### config.mk
export PLATFORM = ihp-sg13g2
export DESIGN_NAME = l1_l2_arbiter
export DESIGN_NICKNAME = d
export VERILOG_FILES = /design/src/rtl/lc3b_types.sv /design/src/rtl/mux2.sv /design/src/rtl/l1_l2_arbiter.sv
export SDC_FILE = /design/constraint.sdc
export NUM_CORES = 1
export LEC_CHECK = 0
export BUFFER_PORTS_ARGS = -buffer_cell sg13g2_buf_2
export CORE_AREA = 20 20 221 224
export DETAILED_ROUTE_END_ITERATION = 10
export DIE_AREA = 0 0 241 244
export GPL_TIMING_DRIVEN = 0
export SLEW_MARGIN = 20
export SYNTH_ARGS = -nofsm -noshare
export SYNTH_HDL_FRONTEND = slang
export SYNTH_SLANG_ARGS = --single-unit
### constraint.sdc
create_clock -name clk -period 2.73 [get_ports clk]
set_input_delay 0.1365 -clock clk [delete_from_list [all_inputs] [get_ports clk]]
set_output_delay 0.1365 -clock clk [all_outputs]
set_load 0.01 [all_outputs]
### src/rtl/lc3b_types.sv
// Shared LC-3b memory-hierarchy types: word/line widths plus the L1/L2 arbiter state and owner enums.
package lc3b_types;

   typedef logic [15:0]  lc3b_word;
   typedef logic [127:0] lc3b_L1_line;

   typedef enum logic [1:0] {
      IDLE,
      GRANT_I,
      GRANT_D,
      RELEASE
   } lc3b_arb_state;

   typedef enum logic {
      ICACHE,
      DCACHE
   } lc3b_arb_owner;

endpackage

### src/rtl/mux2.sv
// Generic two-input multiplexer: f = sel ? b : a.
module mux2 #(
   parameter int unsigned Width = 16
) (
   input  logic             sel,
   input  logic [Width-1:0] a,
   input  logic [Width-1:0] b,
   output logic [Width-1:0] f
);

   assign f = sel ? b : a;

endmodule

### src/rtl/l1_l2_arbiter.sv
// Round-robin arbiter between the L1 icache and dcache onto the single shared L2 port,
// with a sticky flag for L2 transactions that overrun a cycle budget.
module l1_l2_arbiter
   import lc3b_types::*;
#(
   parameter int unsigned TIMEOUT = 1023
) (
   input  logic         clk,
   input  logic         rst_n,

   input  logic [15:0]  icache_L2_address,
   input  logic         icache_L2_read,
   output logic [127:0] icache_L2_rdata,
   output logic         icache_L2_resp,

   input  logic [15:0]  dcache_L2_address,
   input  logic         dcache_L2_read,
   input  logic         dcache_L2_write,
   input  logic [127:0] dcache_L2_wdata,
   output logic [127:0] dcache_L2_rdata,
   output logic         dcache_L2_resp,

   output logic [15:0]  L2_address,
   output logic         L2_read,
   output logic         L2_write,
   output logic [127:0] L2_wdata,
   input  logic [127:0] L2_rdata,
   input  logic         L2_resp,

   output logic         err_timeout
);

   localparam int unsigned TimerWidth = (TIMEOUT < 2) ? 1 : $clog2(TIMEOUT + 1);
   localparam logic [TimerWidth-1:0] TimerLimit = TimerWidth'(TIMEOUT);
   localparam logic [TimerWidth-1:0] TimerMax   = '1;

   lc3b_arb_state         state_q, state_d;
   lc3b_arb_owner         last_grant_q, last_grant_d;
   logic [TimerWidth-1:0] timer_q, timer_d;
   logic                  err_q;

   logic        ireq, dreq, own_d, grant_active;
   lc3b_word    addr_sel;
   lc3b_L1_line wdata_sel;

   assign ireq         = icache_L2_read;
   assign dreq         = dcache_L2_read | dcache_L2_write;
   assign own_d        = (state_q == GRANT_D);
   assign grant_active = (state_q == GRANT_I) || (state_q == GRANT_D);

   // State register
   always_ff @(posedge clk or negedge rst_n) begin
      if (!rst_n) begin
         state_q      <= IDLE;
         last_grant_q <= ICACHE;
         timer_q      <= '0;
         err_q        <= 1'b0;
      end else begin
         state_q      <= state_d;
         last_grant_q <= last_grant_d;
         timer_q      <= timer_d;
         if ((TIMEOUT != 0) && grant_active && (timer_q == TimerLimit)) begin
            err_q <= 1'b1;
         end
      end
   end

   // Next-state logic; the timer is held at zero in IDLE so every grant starts counting fresh
   always_comb begin
      state_d      = state_q;
      last_grant_d = last_grant_q;
      timer_d      = timer_q;
      unique case (state_q)
         IDLE: begin
            timer_d = '0;
            if (ireq && dreq) begin
               state_d = (last_grant_q == ICACHE) ? GRANT_D : GRANT_I;
            end else if (ireq) begin
               state_d = GRANT_I;
            end else if (dreq) begin
               state_d = GRANT_D;
            end
         end
         GRANT_I: begin
            if (L2_resp) begin
               last_grant_d = ICACHE;
               state_d      = RELEASE;
            end else if (timer_q != TimerMax) begin
               timer_d = timer_q + 1'b1;
            end
         end
         GRANT_D: begin
            if (L2_resp) begin
               last_grant_d = DCACHE;
               state_d      = RELEASE;
            end else if (timer_q != TimerMax) begin
               timer_d = timer_q + 1'b1;
            end
         end
         RELEASE: state_d = IDLE;
         default: state_d = IDLE;
      endcase
   end

   mux2 #(.Width(16)) u_addr_mux (
      .sel (own_d),
      .a   (icache_L2_address),
      .b   (dcache_L2_address),
      .f   (addr_sel)
   );

   mux2 #(.Width(128)) u_wdata_mux (
      .sel (own_d),
      .a   ('0),
      .b   (dcache_L2_wdata),
      .f   (wdata_sel)
   );

   // Output logic: strobes follow the owner's live request lines
   always_comb begin
      L2_address     = '0;
      L2_read        = 1'b0;
      L2_write       = 1'b0;
      L2_wdata       = '0;
      icache_L2_resp = 1'b0;
      dcache_L2_resp = 1'b0;
      unique case (state_q)
         GRANT_I: begin
            L2_address     = addr_sel;
            L2_read        = icache_L2_read;
            icache_L2_resp = L2_resp;
         end
         GRANT_D: begin
            L2_address     = addr_sel;
            L2_wdata       = wdata_sel;
            // A simultaneous read and write from the dcache is treated as a writeback
            L2_write       = dcache_L2_write;
            L2_read        = dcache_L2_read & ~dcache_L2_write;
            dcache_L2_resp = L2_resp;
         end
         default: ;
      endcase
   end

   assign icache_L2_rdata = L2_rdata;
   assign dcache_L2_rdata = L2_rdata;
   assign err_timeout     = err_q;

`ifndef SYNTHESIS
   a_no_rw_conflict : assert property (@(posedge clk) disable iff (!rst_n)
      (state_q == GRANT_D) |-> !(dcache_L2_read && dcache_L2_write));
   a_icache_holds : assert property (@(posedge clk) disable iff (!rst_n)
      (state_q == GRANT_I) |-> icache_L2_read);
   a_dcache_holds : assert property (@(posedge clk) disable iff (!rst_n)
      (state_q == GRANT_D) |-> (dcache_L2_read || dcache_L2_write));
`endif

endmodule

* After elaboration in Yosys (flattened, before gate mapping)
Index checks and enable logic that the tools add are counted.
** Word-level totals
- Bits in registers :: 14
- Input port bits :: 294
- Output and inout bits :: 405
- Logic and storage cells :: 48
** Operators by class
- Add/sub/neg operators :: 1
- Equality and inequality tests :: 11
- Mux-type cells :: 19
- Bitwise gates (word level) :: 3
- Reductions and logical operators :: 10
** Operator list (number)
- 128-bit two-way mux :: 1
- 16-bit two-way mux :: 2
- 10-bit two-way mux :: 2
- 10-bit one-hot mux with 2 select lines :: 1
- 10-bit by 1-bit adder with 10-bit output (second input constant) :: 1
- 10-bit equality test (second input constant) :: 1
- 2-bit two-way mux :: 5
- 10-bit != test (second input constant) :: 1
- 2-bit != test (second input constant) :: 3
- 2-bit one-hot mux with 3 select lines :: 1
- 3-bit AND reduction :: 2
- 1-bit two-way mux :: 5
- 2-bit equality test (second input constant) :: 2
- 2-bit by 1-bit != test with 1-bit output (second input constant) :: 2
- 4-bit != test (second input constant) :: 1
- 1-bit one-hot mux with 2 select lines :: 2
- 2-bit nonzero test :: 2
- 2-bit by 1-bit equality test with 1-bit output (second input constant) :: 1
- 1-bit logical AND :: 2
- 2-bit logical NOT :: 1
- 2-bit AND reduction :: 1
- 2-bit OR reduction :: 1
- 1-bit bitwise AND :: 1
- 1-bit logical OR :: 1
- other kinds (2) :: 2

* Logic depth before layout (Yosys ltp)
Gate-level depths: netlist of the first run.
- Word-level depth :: 5
- Mapped depth :: 6
- Mapped depth without buffers :: 4

* By module
A second synthesis of the first run with hierarchy kept.
** Second synthesis, totals
- Cells, all modules :: 671
- Area, all modules :: 8101.3 um^2
** By module, submodules not included
- l1_l2_arbiter :: instances 1, cells each 511, area each 4773.6 um^2, sequential area each 685.8 um^2
- mux2 at u_wdata_mux :: instances 1, cells each 142, area each 2935.7 um^2, sequential area each 0.0 um^2
- mux2 at u_addr_mux :: instances 1, cells each 18, area each 391.9 um^2, sequential area each 0.0 um^2

* Worst setup path after synthesis of the first run
No wires, ideal clock.
- Path kind :: reg-to-reg
- Start :: register timer_q[0]
- End :: register timer_q[6]
- Setup time :: 0.119 ns
- Arrival time :: 0.906 ns
- Data required time :: 2.611 ns
- Slack :: 1.705 ns
- Cell stages (with the launch flop) :: 7
- Path buffers :: 2
- Clock period less this slack :: 1.025 ns
- Cells stage by stage :: dfrbpq_1 > nand4_1 > buf_4 > or4_1 > buf_4 > and4_1 > a21o_1
** On the way
- Cells in the longest elaborated chain, start to end :: 4
- Elaborated cells on any way between the ends :: 7
- Those cells by class :: 1 x add/sub; 2 x eq/ne; 3 x mux; 1 x reduce/logical
** Ends and longest elaborated chain
- start: declaration :: line l1_l2_arbiter.sv:39 : logic [TimerWidth-1:0] timer_q, timer_d;
- start signal: assignment :: line l1_l2_arbiter.sv:61 : timer_q <= timer_d;
- 10-bit by 1-bit adder with 10-bit output :: line l1_l2_arbiter.sv:89, l1_l2_arbiter.sv:97
- 10-bit two-way mux :: line l1_l2_arbiter.sv:88, l1_l2_arbiter.sv:96
- 10-bit two-way mux :: line l1_l2_arbiter.sv:93 : if (L2_resp) begin
- 10-bit one-hot mux with 2 select lines :: line l1_l2_arbiter.sv:73 : unique case (state_q)
Parallel ways exist; a longest one is shown, timed or not. The select of a mux whose other input is x is not followed.
A chain may end at the register's enable or synchronous reset.

* Worst setup path after layout of the first run
- Start :: register state_q[1]
- End :: output port L2_wdata[44]
** On the way
- Cells in the longest elaborated chain, start to end :: 2
** Ends and longest elaborated chain
- start: declaration :: line l1_l2_arbiter.sv:37 : lc3b_arb_state state_q, state_d;
- start signal: assignment :: line l1_l2_arbiter.sv:59 : state_q <= state_d;
- 2-bit equality test :: line l1_l2_arbiter.sv:48, l1_l2_arbiter.sv:127
- 128-bit two-way mux :: line l1_l2_arbiter.sv:127 : unique case (state_q)
- end: declaration :: line l1_l2_arbiter.sv:26 : output logic [127:0] L2_wdata,
Every way passes these cells.

==> impl_summary.log, run 1 <==
[metrics] overflow left after global routing: 0
[metrics] number of max-cap violations: 0
[metrics] Ports: 699
[metrics] wire length of the first global-routing pass: between 40 and 50 mm
[metrics] DR DRC count: 0
[metrics] Worst Hold Path EP: state_q[1]$_DFFE_PN0P_
[metrics] CTS sink cnt: 14
[metrics] Post-Synthesis Net Count: 842
[metrics] CP Launch Type: register
[metrics] post-layout util: 26.0%
[metrics] CTS-repair resized insts: 0
[metrics] synthesis-stage register bit count: 14
[metrics] Crit Path Class: register to output pin
[metrics] Wirelength per Cell: around 33 um
[metrics] RD Place Congestion: around 0.76
[metrics] share of post-route cells with drive strength above 1: a little over half
[metrics] combinational group share of total power: a little under 80%
[metrics] most common cell after layout, fill and taps aside: sg13g2_buf_2
[metrics] vias post-DR: just over 5,000
[metrics] setup clock skew after layout: 0.00149 ns
[metrics] buffer levels on the longest clock path: 2
[metrics] RR Startpoint: timer_q[0]$_DFFE_PN0P_
[metrics] Worst Setup End Kind: output pin
[metrics] Worst Hold Launch: L2_resp
[metrics] full die area: slightly below 0.06 mm^2
[metrics] count of cells along the worst register-to-register path: 7
[metrics] HPWL after detailed placement: 36.1 mm
[metrics] upper clock frequency limit: 536 MHz
[metrics] Fin. Hold Viols: 0
[metrics] Final Setup Violations: 0
[metrics] core footprint: around 0.040 mm^2
[metrics] number of buffer cells added on primary ports: 570
[metrics] cell area after layout: around 0.010 mm^2
[metrics] TritonCTS clock tree: built
[metrics] most frequent cells in the layout: sg13g2_buf_2, sg13g2_buf_1, sg13g2_and2_1
[metrics] number of DRC markers in iteration 0: between 200 and 250
[metrics] final net count: 1,440
[metrics] DIE WIDTH: approximately 240 um
[metrics] max-slew violation count: 0
[metrics] root buffer selected by CTS: sg13g2_buf_8
[metrics] placement row count: between 50 and 60
[metrics] post-cts hold buffer count: 0
[metrics] clock share of power: under 10%
[metrics] endpoint of the worst register-to-register path: timer_q[6]$_DFFE_PN0P_
[metrics] worst min path class: primary input to register
[metrics] Antenna Nets Post-Route: 0
[metrics] Clock Pin Slew Worst Setup and Hold Paths: 0.03 ns
[metrics] Post-Place Cells: 1,141
[metrics] Sw Pwr: ~1.1 mW
[metrics] area added between synthesis and finish: 107%
[metrics] setup repair after global routing missed its margin: false
[metrics] total power per unit cell area: roughly 240 mW/mm^2
[metrics] deepest level of the CTS H-tree: 1
[metrics] min cycle time layout: ~1.9 ns
[metrics] Detail Route Metal3 WL: about 18 mm
[metrics] cell depth of the worst hold path: 3
[metrics] total standard cell area after synthesis: ~0.0051 mm^2
[metrics] static leakage: between 1500 and 2000 nW
[metrics] detailed-routing iteration count for the pre-antenna-repair pass: 4
[metrics] Post-CTS Setup Bufs: 0
[metrics] result of the run: completed
[metrics] Metal2 layer wirelength in the final routing: about 18 mm
[metrics] Tapcells: 0
[metrics] number of distinct library cells after synthesis: 25
[metrics] drt via density: roughly 4.5
[metrics] area of placed instances: approximately 0.010 mm^2
[metrics] pins over their fanout limit: 0
[metrics] slew at the pin closest to its max-slew limit: approximately 0.29 ns
[metrics] Critical Path RT: 2.59 ns
[metrics] total wirelength of the detailed-routed design: 38.2 mm
[metrics] number of clock buffers inserted by TritonCTS: 3
[metrics] share of power burned in registers: 15.9%
[metrics] global-route usage over all layers: roughly 7.8%
[metrics] internal reg-to-reg setup slack: between 1 and 1.5 ns
[metrics] clock insertion delay at the later pin of the skew report: 0.13 ns
[metrics] total internal power: 1.39 mW
[metrics] Max rail drop VDD: between 0.004 and 0.005 V
[metrics] Switching Share: between 40 and 50%
[metrics] number of standard cells in the layout, taps in and fillers out: around 1,100
[metrics] Avg Synthesized Cell Area: ~9.2 um^2
[metrics] Starting Density: about 13%
[metrics] initial antenna violation count: 0
[metrics] final worst-path cycle share: between 60% and 70%
[metrics] Max-slew headroom: approximately nine tenths
[metrics] sequential cell area fraction in the yosys report: ~14%
[metrics] Post-Synthesis Cells: approximately 550
[metrics] setup_tns: 0 ns
[metrics] count of yosys warnings during synthesis: 1
[metrics] vias in the first global route: between 5,000 and 6,000
[metrics] CP Max Fanout: 8
[metrics] maximum number of pins on one net before global-route repair: 9
[metrics] total Metal4 wirelength after detailed routing: 1.28 mm
[metrics] antenna cell count: 0
[metrics] data arrival time of the worst path: 1.73 ns
[metrics] vertical die dimension: ~240 um
[critical path: stages (launching register included)]
cell             delay, ns
sg13g2_dfrbpq_1       0.21
sg13g2_buf_2          0.10
sg13g2_buf_1          0.15
sg13g2_nor2b_1        0.20
sg13g2_buf_2          0.14
sg13g2_buf_1          0.23
sg13g2_buf_2          0.16
sg13g2_buf_1          0.14
sg13g2_and2_1         0.16
sg13g2_buf_2          0.10
[power groups by stage]
stage          sequential, mW  clock, mW  combinational [mW]
2_1_floorplan           0.392          0               0.978
3_3_place_gp            0.401          0                1.93
3_5_place_dp            0.403          0                2.01
4_1_cts                 0.400      0.133                2.01
5_1_grt                 0.408      0.141                2.17
6_report                0.400      0.131                1.99
[final cells by class]
class | count | area (um^2)
Fill cell | 2848 | 29700
Timing Repair Buffer | 593 | 5340
Multi-Input combinational cell | 228 | 2140
Buffer | 280 | 2080
Sequential cell | 14 | 686
Inverter | 26 | 142
Clock buffer | 3 | 70.8
[cells by family (layout without fill, tap and decap cells)]
family          count (synthesis)  count (layout)  share of synthesized area [%]
buf+inv                       306             902                           44.0
flops                          14              14                           13.6
compound gates                 42              42                           8.50
xor+xnor                        1               1                          0.287
simple gates                  185             185                           33.6
[worst max-delay path by stage]
| stage | start | to | slack, ns | cells after the start |
|---|---|---|---|---|
| 6_report | state_q[1]$_DFFE_PN0P_ | L2_wdata[44] | 0.87 | 9 |
| 4_1_cts | state_q[1]$_DFFE_PN0P_ | L2_wdata[14] | 0.73 | 9 |
| 2_1_floorplan | timer_q[0]$_DFFE_PN0P_ | timer_q[6]$_DFFE_PN0P_ | 1.71 | 6 |
| 3_3_place_gp | state_q[1]$_DFFE_PN0P_ | L2_write | 1.37 | 6 |
| 5_1_grt | state_q[1]$_DFFE_PN0P_ | L2_wdata[14] | 0.59 | 9 |
| 3_5_place_dp | state_q[1]$_DFFE_PN0P_ | L2_wdata[14] | 0.89 | 9 |
[synth_stat cells]
master / count / area [um^2]
sg13g2_dfrbpq_1: 14 / 686
sg13g2_nand2b_1: 2 / 18.1
sg13g2_a22oi_1: 17 / 184
sg13g2_and2_1: 132 / 1200
sg13g2_a221oi_1: 2 / 29.0
sg13g2_nand3_1: 8 / 72.6
sg13g2_nor3_1: 10 / 90.7
sg13g2_nand2_1: 9 / 65.3
sg13g2_a21oi_1: 7 / 63.5
sg13g2_nor2b_1: 4 / 36.3
sg13g2_nor2_1: 7 / 50.8
sg13g2_nor4_2: 1 / 21.8
sg13g2_buf_1: 258 / 1870
sg13g2_a21o_1: 2 / 25.4
sg13g2_or2_1: 2 / 18.1
sg13g2_xnor2_1: 1 / 14.5
sg13g2_buf_2: 20 / 181
sg13g2_buf_4: 2 / 29.0
sg13g2_and4_1: 2 / 29.0
sg13g2_or4_1: 2 / 29.0
sg13g2_nand3b_1: 1 / 12.7
sg13g2_or3_2: 1 / 14.5
sg13g2_inv_1: 26 / 142
sg13g2_o21ai_1: 14 / 127
sg13g2_nand4_1: 4 / 43.5
[state kept, by name, indices dropped and copies added (netlist names)]
signal / flops
timer_q: 10
last_grant_q: 1
err_timeout: 1
state_q: 2
[through the flow]
step | worst slack (ns) | total power [mW] | hold slack [ns]
after CTS | 0.733 | 2.55 | 0.255
after floorplan | 1.71 | 1.37 | 0.234
final | 0.866 | 2.52 | 0.249
after global placement | 1.37 | 2.33 | 0.280
after detailed placement | 0.888 | 2.41 | 0.282
after global routing | 0.590 | 2.72 | 0.276
[layer usage]
layer   share of wire, %  GRT usage (%)  vias up
Metal1                 -              -     2652
Metal4               3.3          0.617       24
Metal5               1.5          0.358        -
Metal3                47           13.2      129
Metal2                48           17.7     2323
(Power assumes the default switching activity.)
==> run 2, diff against run 1 <==
--- a/config.mk
+++ b/config.mk
@@ -6,9 +6,9 @@
 export NUM_CORES = 1
 export LEC_CHECK = 0
 export BUFFER_PORTS_ARGS = -buffer_cell sg13g2_buf_2
-export CORE_AREA = 20 20 221 224
+export CORE_AREA = 20 20 217 220
 export DETAILED_ROUTE_END_ITERATION = 10
-export DIE_AREA = 0 0 241 244
+export DIE_AREA = 0 0 237 240
 export GPL_TIMING_DRIVEN = 0
 export SLEW_MARGIN = 20
 export SYNTH_ARGS = -nofsm -noshare
==> constraint.sdc (replaced) <==
create_clock -name clk -period 1.5 [get_ports clk]
set_input_delay 0.075 -clock clk [delete_from_list [all_inputs] [get_ports clk]]
set_output_delay 0.075 -clock clk [all_outputs]
set_load 0.01 [all_outputs]
==> impl_summary.log, run 2 (synthesis gave the netlist of run 1 again) <==
[metrics] Crit Path Class: register to output pin
[metrics] area of combinational cells with multiple inputs: ~0.0021 mm^2
[metrics] RD Place Congestion: approximately 0.75
[metrics] final total power: roughly 4.7 mW
[metrics] initial antenna violation count: 0
[metrics] total power per unit cell area: 447 mW/mm^2
[metrics] final setup slack of the worst path: 0.115 ns
[metrics] Starting Density: around an eighth
[metrics] vertical die dimension: around 240 um
[metrics] total Metal4 wirelength after detailed routing: 1.10 mm
[metrics] count of cells along the worst register-to-register path: 7
[metrics] antenna cell count: 0
[metrics] setup repair after global routing missed its margin: false
[metrics] clock insertion delay at the later pin of the skew report: approximately 0.13 ns
[metrics] endpoint of the worst register-to-register path: timer_q[6]$_DFFE_PN0P_
[metrics] post-layout util: 27.2%
[metrics] maximum number of pins on one net before global-route repair: 11
[metrics] Clock Pin Slew Worst Setup and Hold Paths: 0.03 ns
[metrics] cell area after layout: between 0.01 and 0.015 mm^2
[metrics] CTS sink cnt: 14
[metrics] final net count: between 1,000 and 1,500
[metrics] result of the run: completed
[metrics] RR Startpoint: timer_q[2]$_DFFE_PN0P_
[metrics] pre-CTS setup slack: -0.237 ns
[metrics] Worst Hold Launch: L2_resp
[metrics] slew at the pin closest to its max-slew limit: 0.297 ns
[metrics] static leakage: roughly 1800 nW
[metrics] total area of sequential cells: a little under 700 um^2
[metrics] overflow left after global routing: 0
[metrics] data arrival time of the worst path: between 1 and 1.5 ns
[metrics] Worst Setup End Kind: output pin
[metrics] number of max-cap violations: 0
[metrics] area of placed instances: 0.0104 mm^2
[metrics] core footprint: about 0.039 mm^2
[metrics] vias post-DR: 5,284
[metrics] largest reg by FF count: timer_q
[metrics] DR DRC count: 0
[metrics] max-slew violation count: 0
[metrics] Metal2 layer wirelength in the final routing: between 15 and 20 mm
[metrics] number of buffer cells added on primary ports: 570
[metrics] worst min path class: primary input to register
[metrics] Wirelength per Cell: between 30 and 40 um
[metrics] Max-slew headroom: between 80% and 90%
[metrics] vias in the first global route: approximately 5,400
[metrics] number of clock buffers inserted by TritonCTS: 3
[metrics] Antenna Nets Post-Route: 0
[metrics] share of post-route cells with drive strength above 1: a little over half
[metrics] Detail Route Metal3 WL: roughly 19 mm
[metrics] max FFs per register: 10
[metrics] HPWL after detailed placement: between 30 and 40 mm
[metrics] Worst Hold Path EP: state_q[1]$_DFFE_PN0P_
[metrics] drt via density: roughly 4.6
[metrics] TritonCTS clock tree: built
[metrics] upper clock frequency limit: just over 700 MHz
[metrics] min cycle time layout: roughly 1.4 ns
[metrics] wire length of the first global-routing pass: about 52 mm
[metrics] post-cts hold buffer count: 0
[metrics] root buffer selected by CTS: sg13g2_buf_8
[metrics] Max rail drop VDD: 0.00593 V
[metrics] DIE WIDTH: around 240 um
[metrics] global-route usage over all layers: 8.56%
[metrics] CP Launch Type: register
[metrics] final worst-path cycle share: between 90% and 100%
[metrics] area added between synthesis and finish: 108%
[metrics] buffer levels on the longest clock path: 2
[metrics] Final Setup Violations: 0
[metrics] placement row count: 52
[metrics] pins over their fanout limit: 0
[metrics] fillcell total: 2,796
[metrics] detailed-routing iteration count for the pre-antenna-repair pass: 5
[metrics] Tapcells: 0
[metrics] top flop regs: timer_q x10, state_q x2
[metrics] setup clock skew after layout: around 0.00095 ns
[metrics] most common cell after layout, fill and taps aside: sg13g2_buf_2
[metrics] Fin. Hold Viols: 0
[metrics] internal reg-to-reg setup slack: 0.24 ns
[metrics] CP Max Fanout: 8
[metrics] total wirelength of the detailed-routed design: 40.0 mm
[metrics] Critical Path RT: 1.42 ns
[metrics] setup_tns: 0 ns
[metrics] deepest level of the CTS H-tree: 1
[metrics] full die area: 0.0569 mm^2
[metrics] number of DRC markers in iteration 0: approximately 230
[metrics] most frequent cells in the layout: sg13g2_buf_2, sg13g2_buf_1, sg13g2_and2_1
[metrics] Ports: approximately 700
[metrics] cell depth of the worst hold path: 3
## run 2: how the worst max path moves through the flow
stage / to / startpoint / cells past startpoint
finish: L2_wdata[83] / state_q[1]$_DFFE_PN0P_ / 9
global placement: L2_write / state_q[1]$_DFFE_PN0P_ / 6
detailed placement: L2_wdata[75] / state_q[1]$_DFFE_PN0P_ / 9
CTS: L2_wdata[33] / state_q[1]$_DFFE_PN0P_ / 9
global route: L2_wdata[52] / state_q[1]$_DFFE_PN0P_ / 9
floorplan: timer_q[6]$_DFFE_PN0P_ / timer_q[0]$_DFFE_PN0P_ / 6
## run 2: layout make-up
cell class                      count  share of cell area, %
Buffer                            280                   19.8
Clock buffer                        3                  0.672
Inverter                           26                   1.34
Multi-Input combinational cell    228                   20.4
Sequential cell                    14                   6.53
Timing Repair Buffer              594                   51.2
## run 2: metal layers
| layer | part of all wire (%) | track usage, % | vias up |
|---|---|---|---|
| Metal1 | - | - | 2653 |
| Metal2 | 49 | 19.2 | 2463 |
| Metal3 | 48 | 14.6 | 146 |
| Metal4 | 2.7 | 0.612 | 22 |
| Metal5 | 0.72 | 0.247 | - |
## run 2: critical path, cell delays in order (launching register included)
cell	delay (ns)
sg13g2_dfrbpq_2	0.20
sg13g2_buf_2	0.09
sg13g2_buf_4	0.11
sg13g2_nor2b_2	0.13
sg13g2_buf_4	0.12
sg13g2_buf_8	0.09
sg13g2_buf_2	0.09
sg13g2_buf_1	0.14
sg13g2_and2_1	0.12
sg13g2_buf_2	0.09
## run 2: metrics by stage
step | hold slack (ns) | cells
after floorplan | 0.172 | 548
after global placement | 0.275 | 1118
after detailed placement | 0.274 | 1140
after CTS | 0.183 | 1143
after global routing | 0.216 | 1145
final | 0.180 | 1145
## run 2: report_power, final
| group | internal (mW) | switching [mW] | total (mW) |
|---|---|---|---|
| sequential | 0.659 | 0.0734 | 0.732 |
| clock | 0.148 | 0.0905 | 0.240 |
| combinational | 1.82 | 1.91 | 3.74 |
| total | 2.63 | 2.08 | 4.71 |
## run 2: what timing repair did
item                                   CTS  global route
endpoints found under the hold margin    0             0
gates resized for setup                 13            10
cloned                                   0             0
setup endpoints to repair              121           104
setup buffers                            0             1
==> run 3, diff against run 2 <==
--- a/config.mk
+++ b/config.mk
@@ -6,9 +6,9 @@
 export NUM_CORES = 1
 export LEC_CHECK = 0
 export BUFFER_PORTS_ARGS = -buffer_cell sg13g2_buf_2
-export CORE_AREA = 20 20 217 220
+export CORE_AREA = 22 22 217 220
 export DETAILED_ROUTE_END_ITERATION = 10
-export DIE_AREA = 0 0 237 240
+export DIE_AREA = 0 0 239 242
 export GPL_TIMING_DRIVEN = 0
 export SLEW_MARGIN = 20
 export SYNTH_ARGS = -nofsm -noshare
==> constraint.sdc (replaced) <==
create_clock -name clk -period 1.65 [get_ports clk]
set_input_delay 0.0825 -clock clk [delete_from_list [all_inputs] [get_ports clk]]
set_output_delay 0.0825 -clock clk [all_outputs]
set_load 0.01 [all_outputs]
==> impl_summary.log, run 3 (synthesis gave the netlist of run 1 again) <==
[metrics] placement row count: 52
[metrics] CP Launch Type: register
[metrics] wire length of the first global-routing pass: approximately 50 mm
[metrics] number of buffer cells added on primary ports: 570
[metrics] detailed-routing iteration count for the pre-antenna-repair pass: 4
[metrics] number of buffers and inverters on the critical path: 8
[metrics] CTS sink cnt: 14
[metrics] Max-slew headroom: between 80% and 90%
[metrics] CP Max Fanout: 8
[metrics] clock share of power: about 5.1%
[metrics] Worst Hold Slack: about 0.18 ns
[metrics] pins over their fanout limit: 0
[metrics] max FFs per register: 10
[metrics] post-cts hold buffer count: 0
[metrics] share of power burned in registers: between 10% and 20%
[metrics] number of clock buffers inserted by TritonCTS: 3
[metrics] maximum number of pins on one net before global-route repair: 9
[metrics] fillcell total: about 2,800
[metrics] final worst-path cycle share: between 90 and 100%
[metrics] Wirelength per Cell: between 30 and 40 um
[metrics] vias post-DR: 5,134
[metrics] deepest level of the CTS H-tree: 1
[metrics] share of post-route cells with drive strength above 1: between 50% and 60%
[metrics] max-slew violation count: 0
[metrics] drt via density: roughly 4.5
[metrics] root buffer selected by CTS: sg13g2_buf_8
[metrics] Ports: around 700
[metrics] Critical Path, Cell by Cell: buf_2 -> buf_2 -> nor2b_2 -> buf_8 -> buf_2 -> buf_2 -> buf_2 -> buf_1 -> and2_1 -> buf_2
[metrics] final total power: about 4.3 mW
[metrics] Final Setup Violations: 0
[metrics] total wirelength of the detailed-routed design: 39.2 mm
[metrics] result of the run: completed
[metrics] most frequent cells in the layout: sg13g2_buf_2, sg13g2_buf_1, sg13g2_and2_1
[metrics] clock insertion delay at the later pin of the skew report: about 0.13 ns
[metrics] antenna cell count: 0
[metrics] crit path max-delay cell type: sg13g2_dfrbpq_1
[metrics] final net count: 1,441
[metrics] static leakage: between 1500 and 2000 nW
[metrics] upper clock frequency limit: between 600 and 700 MHz
[metrics] worst min path class: primary input to register
[metrics] total power per unit cell area: about 400 mW/mm^2
[metrics] vias in the first global route: 5,179
[metrics] Max rail drop VDD: ~0.0077 V
[metrics] core footprint: approximately 0.038 mm^2
[metrics] Sw Pwr: about 1.9 mW
[metrics] DIE WIDTH: roughly 240 um
[metrics] total Metal4 wirelength after detailed routing: 931 um
[metrics] TritonCTS clock tree: built
[metrics] data arrival time of the worst path: around 1.5 ns
[metrics] number of DRC markers in iteration 0: about 170
[metrics] overflow left after global routing: 0
[metrics] full die area: approximately 0.058 mm^2
[metrics] vertical die dimension: 242 um
[metrics] HPWL after detailed placement: between 30 and 40 mm
[metrics] delay of the slowest cell on the worst path: 0.21 ns
[metrics] initial antenna violation count: 0
[metrics] global-route usage over all layers: 8.26%
[metrics] Metal2 layer wirelength in the final routing: between 15 and 20 mm
[metrics] area added between synthesis and finish: 108%
[metrics] number of max-cap violations: 0
[metrics] Tapcells: 0
[metrics] Fin. Hold Viols: 0
[metrics] setup repair after global routing missed its margin: false
[metrics] top flop regs: timer_q x10, state_q x2
[metrics] total internal power: 2.36 mW
[metrics] Starting Density: 13.2%
[metrics] combinational group share of total power: approximately four fifths
[metrics] slew at the pin closest to its max-slew limit: between 0.2 and 0.3 ns
[metrics] buffer levels on the longest clock path: 2
[metrics] largest reg by FF count: timer_q
[metrics] Switching Share: between 40 and 50%
[metrics] cell type with the highest occurrence count on the critical path: sg13g2_buf_2
[metrics] Crit Path Class: register to output pin
[metrics] most common cell after layout, fill and taps aside: sg13g2_buf_2
[metrics] min cycle time layout: roughly 1.5 ns
[metrics] Worst Setup End Kind: output pin
[metrics] setup clock skew after layout: 0.000861 ns
[metrics] cell family contributing the most delay on the critical path: buffers and inverters
[metrics] Antenna Nets Post-Route: 0
[metrics] post-layout util: roughly 27%
[metrics] Detail Route Metal3 WL: 19.4 mm
[metrics] RD Place Congestion: approximately 0.75
[metrics] Critical Path RT: 1.57 ns
[metrics] DR DRC count: 0
[metrics] Clock Pin Slew Worst Setup and Hold Paths: 0.03 ns
==> run 3: changes by cell type in the layout (fill, tap and decap cells not counted) <==
cell / previous run / this run
sg13g2_buf_2: 602 / 599
sg13g2_buf_4: 5 / 3
sg13g2_dfrbpq_2: 1 / 0
sg13g2_buf_1: 266 / 271
sg13g2_dfrbpq_1: 13 / 14
==> run 3: power by group through the flow <==
stage	clock network [mW]	logic, mW	registers, mW
2_1_floorplan	0	1.62	0.649
5_1_grt	0.230	3.66	0.674
3_3_place_gp	0	3.19	0.666
3_5_place_dp	0	3.32	0.667
4_1_cts	0.216	3.38	0.664
6_report	0.216	3.38	0.663
==> run 3: cell type report <==
| cell class | count | area (um^2) | area share (%) |
|---|---|---|---|
| buffer | 280 | 2080 | 19.8 |
| inverter | 26 | 142 | 1.35 |
| sequential | 14 | 686 | 6.52 |
| timing repair buffer | 594 | 5390 | 51.2 |
| multi-input combinational | 228 | 2150 | 20.4 |
| clock buffer | 3 | 70.8 | 0.673 |
==> run 3: worst register-to-register path, stage delays in order, from the launching register on <==
cell             delay (ns)
sg13g2_dfrbpq_1        0.26
sg13g2_nand4_1         0.13
sg13g2_buf_4           0.11
sg13g2_buf_1           0.14
sg13g2_nor4_2          0.31
sg13g2_nor3_1          0.10
sg13g2_o21ai_1         0.10
==> run 3: worst paths after layout <==
check	to	startpoint	slack, ns	cells past startpoint
max in group asynchronous	timer_q[7]$_DFFE_PN0P_	rst_n	1.25	2
worst min-delay path	state_q[1]$_DFFE_PN0P_	L2_resp	0.18	3
min in group asynchronous	timer_q[1]$_DFFE_PN0P_	rst_n	0.31	2
worst min register to register	err_timeout$_DFFE_PN0P_	err_timeout$_DFFE_PN0P_	0.29	1
worst max-delay path	L2_wdata[107]	state_q[1]$_DFFE_PN0P_	0.11	10
worst max register to register	timer_q[5]$_DFFE_PN0P_	timer_q[0]$_DFFE_PN0P_	0.38	6
==> run 3: metal layers <==
layer | track usage (%) | vias to the layer above | share of wire [%]
Metal5 | 0.250 | - | 0.78
Metal4 | 0.405 | 16 | 2.4
Metal3 | 14.7 | 109 | 49
Metal2 | 18.1 | 2359 | 47
Metal1 | - | 2650 | -
==> run 3: per-stage QoR <==
| step | std cells | area (um^2) | setup slack [ns] | TNS, ns |
|---|---|---|---|---|
| floorplan | 548 | 5050 | 0.625 | 0 |
| global placement | 1118 | 10200 | 0.325 | 0 |
| detailed placement | 1141 | 10400 | -0.163 | -7.50 |
| CTS | 1145 | 10500 | 0.0218 | 0 |
| global route | 1145 | 10500 | 0.00233 | 0 |
| finish | 1145 | 10500 | 0.108 | 0 |
==> run 3: repair_timing <==
item                       4_1_cts  5_1_grt
resized for setup                5        7
setup buffers                    1        0
pin swaps                        0        0
setup endpoints to repair      105       88
